$ cat src/rtl/spi_mem_pkg.sv
// spi_mem_pkg: shared opcodes and FSM encoding
// for the SPI serial-memory master.
package spi_mem_pkg;

   localparam logic [7:0] CMD_READ  = 8'h03;
   localparam logic [7:0] CMD_WRITE = 8'h02;

   typedef logic [2:0] state_t;

   localparam state_t ST_IDLE = 3'd0;
   localparam state_t ST_CMD  = 3'd1;
   localparam state_t ST_ADDR = 3'd2;
   localparam state_t ST_DATA = 3'd3;
   localparam state_t ST_GAP  = 3'd4;

endpackage

$ cat src/rtl/spi_mem_master_sck_gen.sv
// spi_sck_gen: divides clk into a mode-0 SCK and
// gives one-cycle strobes on the clk edge where SCK rises/falls.
module spi_sck_gen #(
   parameter int CLK_DIV = 2
) (
   input  logic clk,
   input  logic rst,
   input  logic en_i,
   output logic sck_o,
   output logic rise_o,
   output logic fall_o
);

   localparam int CW = (CLK_DIV > 1) ? $clog2(CLK_DIV) : 1;
   localparam logic [CW-1:0] CNT_MAX = CW'(CLK_DIV - 1);

   logic [CW-1:0] cnt_q, cnt_d;
   logic          sck_q, sck_d;
   logic          tick;

   assign tick   = en_i && (cnt_q == CNT_MAX);
   assign rise_o = tick && !sck_q;
   assign fall_o = tick && sck_q;
   assign sck_o  = sck_q;

   // Half-period counter; SCK parks low whenever disabled.
   always_comb begin
      cnt_d = cnt_q;
      sck_d = sck_q;
      if (!en_i) begin
         cnt_d = '0;
         sck_d = 1'b0;
      end else if (tick) begin
         cnt_d = '0;
         sck_d = !sck_q;
      end else begin
         cnt_d = cnt_q + 1'b1;
      end
   end

   // Divider state registers.
   always_ff @(posedge clk or posedge rst) begin
      if (rst) begin
         cnt_q <= '0;
         sck_q <= 1'b0;
      end else begin
         cnt_q <= cnt_d;
         sck_q <= sck_d;
      end
   end

endmodule

$ cat src/rtl/spi_mem_master.sv
// spi_mem_master: SPI mode-0 master for serial memories.
// Sends opcode, address, then a burst of read or write bytes.
module spi_mem_master
   import spi_mem_pkg::*;
#(
   parameter int ADDR_BYTES = 1,
   parameter int CLK_DIV    = 2,
   parameter int LEN_W      = 4
) (
   input  logic                    clk,
   input  logic                    rst,
   input  logic                    req_valid,
   output logic                    req_ready,
   input  logic                    req_write,
   input  logic [8*ADDR_BYTES-1:0] req_addr,
   input  logic [LEN_W-1:0]        req_len,
   input  logic [7:0]              wr_data,
   output logic                    wr_ready,
   output logic [7:0]              rd_data,
   output logic                    rd_valid,
   output logic                    busy,
   output logic                    done,
   output logic                    spi_cs_n,
   output logic                    spi_sck,
   output logic                    spi_mosi,
   input  logic                    spi_miso
);

   localparam int AW = 8 * ADDR_BYTES;
   localparam int BW = (LEN_W > 2) ? LEN_W : 2;
   localparam int GW = $clog2(2 * CLK_DIV);
   localparam logic [GW-1:0] GAP_MAX   = GW'(2 * CLK_DIV - 1);
   localparam logic [BW-1:0] ADDR_LAST = BW'(ADDR_BYTES - 1);

   state_t           state_q, state_d;
   logic             write_q, write_d;
   logic [AW-1:0]    addr_q, addr_d;
   logic [LEN_W-1:0] len_q, len_d;
   logic [BW-1:0]    byte_q, byte_d;
   logic [2:0]       bit_q, bit_d;
   logic [7:0]       tx_q, tx_d;
   logic [7:0]       rx_q, rx_d;
   logic [7:0]       rd_data_q, rd_data_d;
   logic             rd_valid_q, rd_valid_d;
   logic             done_q, done_d;
   logic             cs_n_q, cs_n_d;
   logic             ready_q, ready_d;
   logic [GW-1:0]    gap_q, gap_d;

   logic       sck_en, rise, fall;
   logic       byte_end, addr_last, data_last;
   logic [7:0] next_data;

   assign sck_en = (state_q == ST_CMD) ||
                   (state_q == ST_ADDR) ||
                   (state_q == ST_DATA);

   spi_sck_gen #(
      .CLK_DIV (CLK_DIV)
   ) u_sck (
      .clk    (clk),
      .rst    (rst),
      .en_i   (sck_en),
      .sck_o  (spi_sck),
      .rise_o (rise),
      .fall_o (fall)
   );

   assign byte_end  = fall && (bit_q == 3'd7);
   assign addr_last = (byte_q == ADDR_LAST);
   assign data_last = (byte_q == BW'(len_q));
   assign next_data = write_q ? wr_data : 8'h00;

   // Ask for a write byte on the fall that will shift its MSB out.
   assign wr_ready = write_q && byte_end &&
                     (((state_q == ST_ADDR) && addr_last) ||
                      ((state_q == ST_DATA) && !data_last));

   assign req_ready = ready_q;
   assign busy      = (state_q != ST_IDLE);
   assign done      = done_q;
   assign rd_data   = rd_data_q;
   assign rd_valid  = rd_valid_q;
   assign spi_cs_n  = cs_n_q;
   assign spi_mosi  = tx_q[7];

   // Transaction sequencer: shift on falls, sample on rises.
   always_comb begin
      state_d    = state_q;
      write_d    = write_q;
      addr_d     = addr_q;
      len_d      = len_q;
      byte_d     = byte_q;
      bit_d      = bit_q;
      tx_d       = tx_q;
      rx_d       = rx_q;
      rd_data_d  = rd_data_q;
      rd_valid_d = 1'b0;
      done_d     = 1'b0;
      cs_n_d     = cs_n_q;
      gap_d      = gap_q;
      unique case (state_q)
         ST_IDLE: begin
            if (req_valid && ready_q) begin
               state_d = ST_CMD;
               write_d = req_write;
               addr_d  = req_addr;
               len_d   = req_len;
               byte_d  = '0;
               bit_d   = 3'd0;
               tx_d    = req_write ? CMD_WRITE : CMD_READ;
               cs_n_d  = 1'b0;
            end
         end
         ST_CMD, ST_ADDR, ST_DATA: begin
            if (rise) begin
               rx_d = {rx_q[6:0], spi_miso};
               if ((state_q == ST_DATA) && !write_q &&
                   (bit_q == 3'd7)) begin
                  rd_data_d  = {rx_q[6:0], spi_miso};
                  rd_valid_d = 1'b1;
               end
            end
            if (fall) begin
               bit_d = bit_q + 3'd1;
               tx_d  = {tx_q[6:0], 1'b0};
               if (bit_q == 3'd7) begin
                  if (state_q == ST_CMD) begin
                     state_d = ST_ADDR;
                     byte_d  = '0;
                     tx_d    = addr_q[AW-1 -: 8];
                     addr_d  = addr_q << 8;
                  end else if (state_q == ST_ADDR) begin
                     if (addr_last) begin
                        state_d = ST_DATA;
                        byte_d  = '0;
                        tx_d    = next_data;
                     end else begin
                        byte_d = byte_q + 1'b1;
                        tx_d   = addr_q[AW-1 -: 8];
                        addr_d = addr_q << 8;
                     end
                  end else if (data_last) begin
                     state_d = ST_GAP;
                     gap_d   = '0;
                     cs_n_d  = 1'b1;
                     done_d  = 1'b1;
                     tx_d    = 8'h00;
                  end else begin
                     byte_d = byte_q + 1'b1;
                     tx_d   = next_data;
                  end
               end
            end
         end
         ST_GAP: begin
            if (gap_q == GAP_MAX) begin
               state_d = ST_IDLE;
            end else begin
               gap_d = gap_q + 1'b1;
            end
         end
         default: begin
            state_d = ST_IDLE;
            cs_n_d  = 1'b1;
         end
      endcase
      ready_d = (state_d == ST_IDLE);
   end

   // State registers; reset drops CS and aborts any transfer.
   always_ff @(posedge clk or posedge rst) begin
      if (rst) begin
         state_q    <= ST_IDLE;
         write_q    <= 1'b0;
         addr_q     <= '0;
         len_q      <= '0;
         byte_q     <= '0;
         bit_q      <= 3'd0;
         tx_q       <= 8'h00;
         rx_q       <= 8'h00;
         rd_data_q  <= 8'h00;
         rd_valid_q <= 1'b0;
         done_q     <= 1'b0;
         cs_n_q     <= 1'b1;
         ready_q    <= 1'b0;
         gap_q      <= '0;
      end else begin
         state_q    <= state_d;
         write_q    <= write_d;
         addr_q     <= addr_d;
         len_q      <= len_d;
         byte_q     <= byte_d;
         bit_q      <= bit_d;
         tx_q       <= tx_d;
         rx_q       <= rx_d;
         rd_data_q  <= rd_data_d;
         rd_valid_q <= rd_valid_d;
         done_q     <= done_d;
         cs_n_q     <= cs_n_d;
         ready_q    <= ready_d;
         gap_q      <= gap_d;
      end
   end

endmodule

$ cat config.mk
export PLATFORM = asap7
export DESIGN_NAME = spi_mem_master
export DESIGN_NICKNAME = d
export VERILOG_FILES = /design/src/rtl/spi_mem_pkg.sv /design/src/rtl/spi_mem_master_sck_gen.sv /design/src/rtl/spi_mem_master.sv
export SDC_FILE = /design/constraint.sdc
export NUM_CORES = 1
export LEC_CHECK = 0
export BUFFER_PORTS_ARGS = -buffer_cell BUFx2_ASAP7_75t_R
export CAP_MARGIN = 0
export CELL_PAD_IN_SITES_DETAIL_PLACEMENT = 0
export CELL_PAD_IN_SITES_GLOBAL_PLACEMENT = 1
export CORE_MARGIN = 1
export CORE_UTILIZATION = 23
export CORNER = WC
export CTS_CLUSTER_SIZE = 25
export DETAILED_ROUTE_END_ITERATION = 16
export GPL_ROUTABILITY_DRIVEN = 0
export PLACE_DENSITY = 0.58
export SYNTH_ARGS = -nofsm -noshare
export SYNTH_HDL_FRONTEND = slang
export SYNTH_SLANG_ARGS = --single-unit
$ cat constraint.sdc
# times in ps, capacitances in fF
create_clock -name clk -period 490 [get_ports clk]
set_input_delay 98 -clock clk [delete_from_list [all_inputs] [get_ports clk]]
set_output_delay 98 -clock clk [all_outputs]
set_load 0.5 [all_outputs]
# ---- Yosys cells after proc, flatten, opt, wreduce, memory -nomap -nowiden
# Cells that the tools add are included.
dict set report word_totals {
  output_inout_bits 16
  word_cells 135
  reg_bits 54
  inputBits 25
}
dict set report op_classes {
  n_reduce_logical 32
  n_addsub 4
  eq_ne 18
  bitwise_logic 1
  mux 64
}
# cell count
set ops {}
lappend ops {{$mux 8} 14}
lappend ops {{$pmux 8 s2} 2}
lappend ops {{$mux 3} 10}
lappend ops {{$mux 4} 7}
lappend ops {{$mux 1} 20}
lappend ops {{$ne 2x2->1 const B} 8}
lappend ops {{$reduce_and 7->1} 2}
lappend ops {{$mux 2} 6}
lappend ops {{$logic_and 1x1->1} 11}
lappend ops {{$pmux 3 s3} 1}
lappend ops {{$pmux 4 s2} 1}
lappend ops {{$eq 3x2->1 const B} 2}
lappend ops {{$eq 3x3->1 const B} 2}
lappend ops {{$logic_not 3->1} 2}
lappend ops {{$ne 3x3->1 const B} 2}
lappend ops {{$pmux 3 s2} 1}
lappend ops {{$reduce_and 3->1} 2}
lappend ops {{$reduce_and 6->1} 1}
lappend ops {{$reduce_and 5->1} 1}
lappend ops {{$add 4x1->4 const B} 1}
lappend ops {{$eq 4x4->1} 1}
lappend ops {{$logic_not 4->1} 1}
lappend ops {{$ne 4x4->1 const B} 1}
lappend ops {{$pmux 2 s2} 1}
lappend ops {{other kinds (13)} 19}

# ---- Logic depth before layout (Yosys ltp)
# Gate-level depths: netlist (run 1).
dict set report depth {
  word_depth 8
  mapped_depth 8
  depth_no_buf 5
}

# ---- Hierarchy
# From an unflattened synthesis (run 1), not the netlist that was laid out.
dict set report unflattened {
  cells_unflattened 304
  hier_area_um2 45.388
}
# module instances area_per_inst_um2 cells_each seq_area_each_um2
set modules_own_cells {}
lappend modules_own_cells {spi_mem_master 1 43.813 293 19.712}
lappend modules_own_cells {spi_sck_gen 1 1.575 11 0.758}

# ---- Worst setup path before layout (run 1)
# OpenSTA, ideal clock, no wires.
dict set report synth_timing {
  path_type {register -> output}
  startpoint {register state_q[0]}
  endpoint {output wr_ready}
  slack_ps 51.2
  path_buffers 1
  path_stages_with_launch 7
  t_arrival_ps 340.8
  t_required_ps 392.0
  cell_sequence {DFFASRHQNx1 > BUFx6f > AOI211x1 > AND2x2 > NAND2x1 > OR4x1 > INVx1}
}
dict set report synth_between {
  elab_chain_len 8
  word_cells_on_any_way 13
  cone_classes {eq/ne (3); reduce/logical (10)}
}
# element line_no
set synth_lines {}
lappend synth_lines {{start, declared} spi_mem_master.sv:35} ;# state_t state_q, state_d;
lappend synth_lines {{start signal, assigned} spi_mem_master.sv:189} ;# state_q <= state_d;
lappend synth_lines {{$eq 3x1->1 or $eq 3x2->1 (tied branches)} {spi_mem_master.sv:54, spi_mem_master.sv:55, spi_mem_master.sv:76}}
lappend synth_lines {{$logic_or 1x1->1} spi_mem_master.sv:54} ;# assign sck_en = (state_q == ST_CMD) ||
lappend synth_lines {{$logic_or 1x1->1} spi_mem_master.sv:55} ;# (state_q == ST_ADDR) ||
lappend synth_lines {{$logic_and 1x1->1} spi_mem_master_sck_gen.sv:21} ;# assign tick = en_i && (cnt_q == CNT_MAX);
lappend synth_lines {{$logic_and 1x1->1} spi_mem_master_sck_gen.sv:23} ;# assign fall_o = tick && sck_q;
lappend synth_lines {{$logic_and 1x1->1} spi_mem_master.sv:69} ;# assign byte_end = fall && (bit_q == 3'd7);
lappend synth_lines {{$logic_and 1x1->1} spi_mem_master.sv:75} ;# assign wr_ready = write_q && byte_end &&
lappend synth_lines {{$logic_and 1x1->1 *} spi_mem_master.sv:75}
lappend synth_lines {{end, declared} spi_mem_master.sv:18} ;# output logic wr_ready,
# Every way passes the cells marked *; elsewhere a longest branch is shown, timed or not.

# ---- Worst setup path after layout (run 1)
dict set report layout_timing {
  startpoint {register len_q[0]}
  endpoint {output wr_ready}
}
dict set report layout_between {
  elab_chain_len 5
}
# element line_no
set layout_lines {}
lappend layout_lines {{start, declared} spi_mem_master.sv:38} ;# logic [LEN_W-1:0] len_q, len_d;
lappend layout_lines {{start signal, assigned} spi_mem_master.sv:192} ;# len_q <= len_d;
lappend layout_lines {{$eq 4x4->1} spi_mem_master.sv:71} ;# assign data_last = (byte_q == BW'(len_q));
lappend layout_lines {{$logic_not 1->1} spi_mem_master.sv:77} ;# ((state_q == ST_DATA) && !data_last));
lappend layout_lines {{$logic_and 1x1->1} spi_mem_master.sv:77}
lappend layout_lines {{$logic_or 1x1->1} spi_mem_master.sv:76} ;# (((state_q == ST_ADDR) && addr_last) ||
lappend layout_lines {{$logic_and 1x1->1} spi_mem_master.sv:75}
# Every way passes these cells.

==> impl_metrics.ini, run 1 <==
[status]
status = complete, but fails checks
violations = negative setup slack

[critical_path]
cp-start-kind = register
critPathArrivalTime_ps = 424
r2r_cells = 6
critPathKind = register to primary output
end_kind = primary output
cp.required_ps = 392
cp_max_fo = 2

[final_layout]
seqCellArea_um2 = 20.5
area_delta_synth_final_pct = 21.5
multi_input_area_um2 = 20.3
diodes = 0
drive_above_1_share = 0.330
final_util = 0.283
layout.nets = 449
nFillCells = 935
fin_cells = 526

[timing]
skew_ps = 6.61
hold_viol_final = 0
timing.setup.tns_ps = -32.4
maxSlewViolCount = 0
tightestPinTransition_ps = 172
final.period_utilization = 1.07
fin_ws_ps = -32.4
fmax_ghz = 1.91
maxSlewHeadroom = 0.464
rsz0062_at_grt = true
min_period_ps = 522
setup_viol = 1

[min_path]
hold_depth = 2
hold_class = primary input to register

[logic_synthesis]
synth-seq-area-share = 0.460
synth-seq-cells = 54
synth_area_per_cell_um2 = 0.142
yosysWarnings = 1
ys_types = 34
synthCells = 313
syn_area_um2 = 44.5

[grt]
grt_pass1_vias = 2952
grt_use_total = 0.0472
grt_pass1_wl_mm = 1.50
grt_remaining_overflow = 0
grt_max_degree = 33

[power_and_ir_drop]
powerDensity_nw_per_um2 = 8140
power.total_uw = 440
ir_drop_mv = 2.01
cellLeakagePower_uw = 0.543

[routing]
drc = 0
first_pass_iters = 4
via_count = 3115
wl_per_cell_um = 1.77
drt-total-wl_um = 930
vias_per_cell = 5.92
drt_iter0_drc = 63
postRouteAntennaNets = 0

[place]
dp.cells = 511
dp_hpwl_um = 712
io_buffers = 40
pre_cts_ws_ps = 23.8

[cts]
clk_latency_ps = 87
clkSinkCount = 54
cts_buffers = 5
cts_max_path_buffers = 2
cts_tree = done
h-tree-depth = 2
clk_pin_slew_ps = 44
cts_root_buf = BUFx4

[floorplanning]
fp.dieH_um = 15.9
dieArea_um2 = 253
row_count = 51
die_w_um = 15.9
num_io_pins = 41
core-area_um2 = 191
initial_core_util = 0.233

[run]
maxCapViolations = 0
[routing by layer]
layer,GRT usage,part of all wire,routed length [um],vias up
M1,-,-,-,1233
M2,0.111,0.42,394,1727
M3,0.0901,0.47,439,131
M4,0.0157,0.070,65,24
M5,0.0145,0.033,31,0
M6,0,0,0,0
M7,0,0,0,-
[sequential cells by signal, indices dropped and copies added, names as in the netlist, 2 cells and up]
name and flops:
addr_q 8, state_q 3, bit_q 3, rd_data 8, byte_q 4, rx_q 7, len_q 4, gap_q 2
tx_q 8
[cells in the final DEF (no fill, tap or decap), drive strengths merged, types with 8 or more instances in the layout]
cell	Yosys	routed
BUF	19	75
DFFASRHQN	54	54
TIEHI	1	54
INV	48	50
NAND2	28	28
OA21	26	26
AND3	19	19
AND2	17	17
AO21	17	17
AOI21	15	15
OR4	13	13
OR3	8	8
[critical path: stages (launching register included)]
cell and delay [ps]:
DFFASRHQNx1 104, XNOR2x2 62, AND4x1 33, OA21x2 38
OR4x1 58, INVx1 17, BUFx3 24
[cell families (layout without fill, tap and decap cells)]
| family | after synthesis | count (layout) | synth area share |
|---|---|---|---|
| AND/OR/NAND/NOR | 101 | 101 | 0.218 |
| buffers and inverters | 67 | 125 | 0.0842 |
| other | 1 | 54 | 0.000983 |
| flip-flops | 54 | 54 | 0.460 |
| AO/OA/AOI/OAI | 86 | 86 | 0.222 |
| XOR/XNOR | 4 | 4 | 0.0144 |
[final cells by class]
type / instances / share of cell area
well taps: 102 / 0.0550
clock buffers: 5 / 0.00944
flip-flops and latches: 54 / 0.379
repair buffers: 70 / 0.0960
multi-input cells: 191 / 0.375
tie cells: 54 / 0.0437
inverters: 48 / 0.0394
clock inverters: 2 / 0.00324
[through the flow]
| stage | area, um2 | hold WS (ps) |
|---|---|---|
| CTS | 53.9 | 34.3 |
| floorplan | 46.8 | 82.7 |
| global route | 54.1 | 30.1 |
| global placement | 52.7 | 86.2 |
| detailed placement | 52.7 | 87.1 |
| finish | 54.1 | 37.9 |
[power breakdown]
part	switching, uW	internal [uW]
Clock	32.3	16.2
Sequential	28.9	139
Combinational	116	106
[timing repair]
action,4_1_cts,5_1_grt
setup endpoints to repair,1,1
pin swaps,4,1
resized for setup,4,0
hold buffers,0,0
setup buffers,6,2
[synth_stat cells]
| master | count | share of area |
|---|---|---|
| XNOR2x2 | 4 | 0.014 |
| BUFx2 | 11 | 0.018 |
| BUFx6f | 2 | 0.0066 |
| BUFx4f | 1 | 0.0026 |
| OR2x2 | 2 | 0.0039 |
| AO21x2 | 4 | 0.0092 |
| NOR2x1 | 4 | 0.0079 |
| AOI21x1 | 15 | 0.039 |
| OR4x1 | 13 | 0.030 |
| OA21x2 | 26 | 0.060 |
| AOI211x1 | 3 | 0.012 |
| OAI21x1 | 4 | 0.010 |
| AOI22x1 | 6 | 0.020 |
| AND2x4 | 1 | 0.0033 |
| AND4x1 | 3 | 0.0069 |
| TIEHIx1 | 1 | 0.00098 |
| BUFx3 | 5 | 0.0098 |
| AND5x2 | 1 | 0.0066 |
| AO21x1 | 13 | 0.026 |
| AO221x1 | 1 | 0.0033 |
| NAND2x2 | 2 | 0.0066 |
| OR5x1 | 1 | 0.0026 |
| AO32x1 | 6 | 0.016 |
| OAI22x1 | 1 | 0.0033 |
| AND2x2 | 16 | 0.031 |
| INVx1 | 48 | 0.047 |
| AOI221x1 | 3 | 0.014 |
| NAND2x1 | 26 | 0.051 |
| AND3x1 | 19 | 0.037 |
| OR3x1 | 8 | 0.016 |
| OA211x2 | 4 | 0.010 |
| AND5x1 | 3 | 0.0079 |
| NOR3x1 | 2 | 0.0072 |
| DFFASRHQNx1 | 54 | 0.46 |
[path summary, 6_finish.rpt]
check | start | to | slack [ps]
hold reg to reg | gap_q[1] | gap_q[1] | 86
setup reg to reg | state_q[0] | rd_data[4] | 27
min in group asynchronous | rst | rd_data[0] | 41
max in group asynchronous | rst | state_q[0] | 294
hold / removal | req_len[2] | len_q[2] | 38
setup / recovery | len_q[0] | wr_ready | -32
Power figures use the tool's default switching activity.
==> run 2: changes to the inputs <==
--- a/config.mk
+++ b/config.mk
@@ -9,7 +9,7 @@
 export CAP_MARGIN = 0
 export CELL_PAD_IN_SITES_DETAIL_PLACEMENT = 0
 export CELL_PAD_IN_SITES_GLOBAL_PLACEMENT = 1
-export CORE_MARGIN = 1
+export CORE_MARGIN = 2
 export CORE_UTILIZATION = 23
 export CORNER = WC
 export CTS_CLUSTER_SIZE = 25
==> run 2 against run 1 <==
The flow still finishes with violations (negative setup slack). Setup slack improved by 0.44 ps. Final cell count rose by 0.57%. Combinational power rose by 3%. Critical path depth did not move. Worst hold slack got worse by 1.3 ps. Die area rose by 27%. Sequential cell count did not move. Largest cell class unchanged.
==> impl_metrics.ini, run 2 (synthesis gave the netlist of run 1 again) <==
[floorplanning]
fp.dieH_um = 17.9
die_w_um = 17.9
num_io_pins = 41
dieArea_um2 = 321
core-area_um2 = 187
row_count = 50
initial_core_util = 0.238

[timing]
tightestPinTransition_ps = 152
final.period_utilization = 1.07
fmax_ghz = 1.92
hold_ws_ps = 36.6
skew_ps = 9.49
hold_viol_final = 0
maxSlewHeadroom = 0.525
timing.setup.tns_ps = -31.9
rsz0062_at_grt = true
maxSlewViolCount = 0
fin_ws_ps = -31.9
setup_viol = 1
min_period_ps = 522

[critical_path]
critical-path-max-stage-delay_ps = 108
crit_path_cell_trace = XNOR2x2 -> AND4x1 -> OA21x2 -> OR4x1 -> INVx1 -> BUFx3
r2r_cells = 8
r2r-end = byte_q[1]
cp.depth = 6
cp.required_ps = 392
slowest_stage = DFFASRHQNx1
rr_startpoint = state_q[0]
crit_start = byte_q[3]
cp-start-kind = register
cp_max_fo = 3
critPathKind = register to primary output
critPathArrivalTime_ps = 424
cp_top_family = flip-flops
end_kind = primary output
r2r_setup_slack_ps = 26
critPathBufInv = 2
crit_end = wr_ready

[routing]
first_pass_iters = 4
drt-total-wl_mm = 1.01
vias_per_cell = 6.18
drt_iter0_drc = 53
drc = 0
via_count = 3270
wl_per_cell_um = 1.90
postRouteAntennaNets = 0

[final_layout]
nFillCells = 906
seqCellArea_um2 = 20.5
layout.nets = 453
multi_input_area_um2 = 20.3
diodes = 0
area_delta_synth_final_pct = 23.0
mostFrequentLayoutCells = BUFx2 (67), DFFASRHQNx1 (54), TIEHIx1 (54)
layout_commonest_cell = BUFx2
drive_above_1_share = 0.345

[cts]
clk_pin_slew_ps = 46
clk_latency_ps = 90
cts_tree = done
cts_buffers = 5
cts_root_buf = BUFx4
cts_max_path_buffers = 2
clkSinkCount = 54
h-tree-depth = 2

[status]
violations = negative setup slack
status = complete, but fails checks

[power_and_ir_drop]
cellLeakagePower_uw = 0.561
powerDensity_nw_per_um2 = 8320
ir_drop_mv = 2.13

[place]
pre_cts_ws_ps = 20.9
dp_hpwl_um = 751
io_buffers = 40

[run]
maxCapViolations = 0

[grt]
grt_pass1_vias = 3035
grt_remaining_overflow = 0
grt_max_degree = 25
grt_pass1_wl_mm = 1.61
grt_use_total = 0.0389

[min_path]
hold_class = primary input to register
==> run 2: what timing repair did <==
action | 4_1_cts | 5_1_grt
hold buffers | 0 | 0
gates resized for setup | 4 | 5
setup endpoints to repair | 1 | 17
setup buffers | 7 | 5
pin swaps | 5 | 2
==> run 2: metrics by stage <==
stage          power (uW)  utilization  instance area (um2)  instances
2_1_floorplan         355            -                 46.8        366
3_3_place_gp          388        0.282                 52.7        509
3_5_place_dp          390        0.282                 52.7        509
4_1_cts               454        0.290                 54.2        524
5_1_grt               478        0.293                 54.7        529
6_report              455        0.293                 54.7        529
==> run 2: how the worst min path moves through the flow <==
stage,startpoint,end,cells after the start
2_1_floorplan,gap_q[1],gap_q[1],1
3_5_place_dp,gap_q[1],gap_q[1],1
6_report,req_len[1],len_q[1],2
3_3_place_gp,gap_q[1],gap_q[1],1
5_1_grt,req_len[1],len_q[1],2
4_1_cts,req_len[1],len_q[1],2
==> run 2: power by group <==
part	total, uW	internal [uW]	switching (uW)
clock	57.9	23.2	34.6
sequential	168	139	28.3
combinational	230	110	119
total	455	273	182
==> run 2: area by class of cell <==
class,instances,area share
sequential,54,0.374
multi-input combinational,191,0.372
timing repair buffer,74,0.102
tap,100,0.0533
tie,54,0.0432
inverter,48,0.0392
clock buffer,6,0.0131
clock inverter,2,0.00346
==> run 2: metal layers <==
metal,track usage,routed length (um)
M6,0,0
M7,0,0
M2,0.0920,434
M5,0.0135,29
M3,0.0714,466
M4,0.0134,75
==> run 3: changes to the inputs <==
--- a/config.mk
+++ b/config.mk
@@ -10,12 +10,12 @@
 export CELL_PAD_IN_SITES_DETAIL_PLACEMENT = 0
 export CELL_PAD_IN_SITES_GLOBAL_PLACEMENT = 1
 export CORE_MARGIN = 2
-export CORE_UTILIZATION = 23
+export CORE_UTILIZATION = 47
 export CORNER = WC
 export CTS_CLUSTER_SIZE = 25
 export DETAILED_ROUTE_END_ITERATION = 16
 export GPL_ROUTABILITY_DRIVEN = 0
-export PLACE_DENSITY = 0.58
+export PLACE_DENSITY = 0.92
 export SYNTH_ARGS = -nofsm -noshare
 export SYNTH_HDL_FRONTEND = slang
 export SYNTH_SLANG_ARGS = --single-unit
==> run 3 against run 2 <==
Critical path type unchanged. Utilization rose by 30 points. Clock skew is 0.29 ps higher. Largest cell class unchanged. Clock power down 9.0%. The flow still finishes with violations (negative setup slack). Final area fell by 1.3%.
==> impl_metrics.ini, run 3 (synthesis gave the netlist of run 1 again) <==
[grt]
grt_pass1_wl_mm = 1.41
grt_pass1_vias = 2876
grt_use_total = 0.0548
grt_remaining_overflow = 0
grt_max_degree = 29

[critical_path]
slowest_stage = DFFASRHQNx1
end_kind = primary output
critPathBufInv = 3
cp.required_ps = 392
cp_max_fo = 12
r2r_cells = 9
cp-start-kind = register
critical-path-max-stage-delay_ps = 111
critPathArrivalTime_ps = 428
r2r_setup_slack_ps = 18
rr_startpoint = state_q[0]
critPathKind = register to primary output
r2r-end = tx_q[5]
cp_top_family = simple AND/OR/NAND/NOR gates
crit_path_cell_trace = BUFx4f -> AND2x2 -> NAND2x1 -> OR4x1 -> INVx1 -> BUFx3
cp.depth = 6

[final_layout]
fin_cells = 500
layout.nets = 454
nFillCells = 537
final_util = 0.591
diodes = 0
seqCellArea_um2 = 20.5
area_delta_synth_final_pct = 21.4
multi_input_area_um2 = 20.3
drive_above_1_share = 0.344
layout_commonest_cell = BUFx2
mostFrequentLayoutCells = BUFx2 (71), DFFASRHQNx1 (54), TIEHIx1 (54)

[power_and_ir_drop]
ir_drop_mv = 2.69
cellLeakagePower_uw = 0.568
powerDensity_nw_per_um2 = 8380

[routing]
vias_per_cell = 6.44
drt-total-wl_um = 864
drt_iter0_drc = 42
postRouteAntennaNets = 0
via_count = 3221
wl_per_cell_um = 1.73
first_pass_iters = 4
drc = 0

[timing]
setup_viol = 1
timing.setup.tns_ps = -35.7
maxSlewViolCount = 0
final.period_utilization = 1.07
maxSlewHeadroom = 0.414
hold_viol_final = 0
fmax_ghz = 1.90
min_period_ps = 526
tightestPinTransition_ps = 188
fin_ws_ps = -35.7
rsz0062_at_grt = true
skew_ps = 9.78

[cts]
cts_root_buf = BUFx2
clkSinkCount = 54
cts_max_path_buffers = 2
cts_hold_buf = 0
h-tree-depth = 2
cts_buffers = 5
clk_latency_ps = 88
cts_tree = done
clk_pin_slew_ps = 72

[min_path]
holdCritStartpoint = req_len[2]
hold_depth = 2
hold_class = primary input to register
hold_end = len_q[2]

[floorplanning]
dieArea_um2 = 189
die_w_um = 13.7
fp.dieH_um = 13.7
core-area_um2 = 91.3
initial_core_util = 0.487
row_count = 35
num_io_pins = 41

[run]
maxCapViolations = 0

[status]
violations = negative setup slack
status = complete, but fails checks

[place]
io_buffers = 40
dp.cells = 477
dp_hpwl_um = 679
==> run 3: timing repair <==
action / CTS / global route
setup buffers: 7 / 8
setup endpoints to repair: 1 / 17
gates resized for setup: 6 / 4
pin swaps: 7 / 3
==> run 3: metal layers <==
metal	track usage	vias to the layer above	wire (um)
M1	-	1244	-
M2	0.129	1772	336
M3	0.110	172	439
M4	0.0103	33	59
M5	0.0177	0	29
M6	0	0	0
M7	0	-	0
==> run 3: cell type report <==
| type | instances | share of cell area |
|---|---|---|
| Clock buffer | 7 | 0.0138 |
| Tie cell | 54 | 0.0437 |
| Tap cell | 70 | 0.0378 |
| Inverter | 48 | 0.0394 |
| Multi-Input combinational cell | 191 | 0.376 |
| Timing Repair Buffer | 75 | 0.109 |
| Sequential cell | 54 | 0.379 |
| Clock inverter | 1 | 0.00162 |
==> run 3: worst register-to-register path, stage by stage (launching register included) <==
cell and delay, ps:
DFFASRHQNx1 111, BUFx2 41, BUFx6f 33, NAND2x2 18
BUFx2 46, AND3x1 53, BUFx4f 44, AOI22x1 24
AO32x1 55, AOI21x1 21
==> run 3: worst max path at each step <==
stage | startpoint | end | slack, ps
floorplan | state_q[0] | wr_ready | 51
global placement | byte_q[2] | wr_ready | 36
detailed placement | state_q[1] | addr_q[4] | 24
CTS | byte_q[2] | wr_ready | -38
global route | state_q[2] | wr_ready | -55
finish | state_q[2] | wr_ready | -36
==> run 3: power by group <==
group          switching, uW  internal (uW)
registers               27.6            139
clock network           31.4           21.3
logic                    119            113
total                    178            274
==> run 3: stage by stage <==
stage / total power (uW) / hold WS, ps / area (um2) / worst slack (ps)
final: 452 / 30.6 / 54.0 / -35.7
after global routing: 472 / 21.6 / 54.0 / -55.3
after CTS: 445 / 29.1 / 53.2 / -37.7
after detailed placement: 386 / 86.7 / 51.8 / 24.3
after global placement: 382 / 86.8 / 51.8 / 36.2
after floorplan: 355 / 82.7 / 46.8 / 51.2
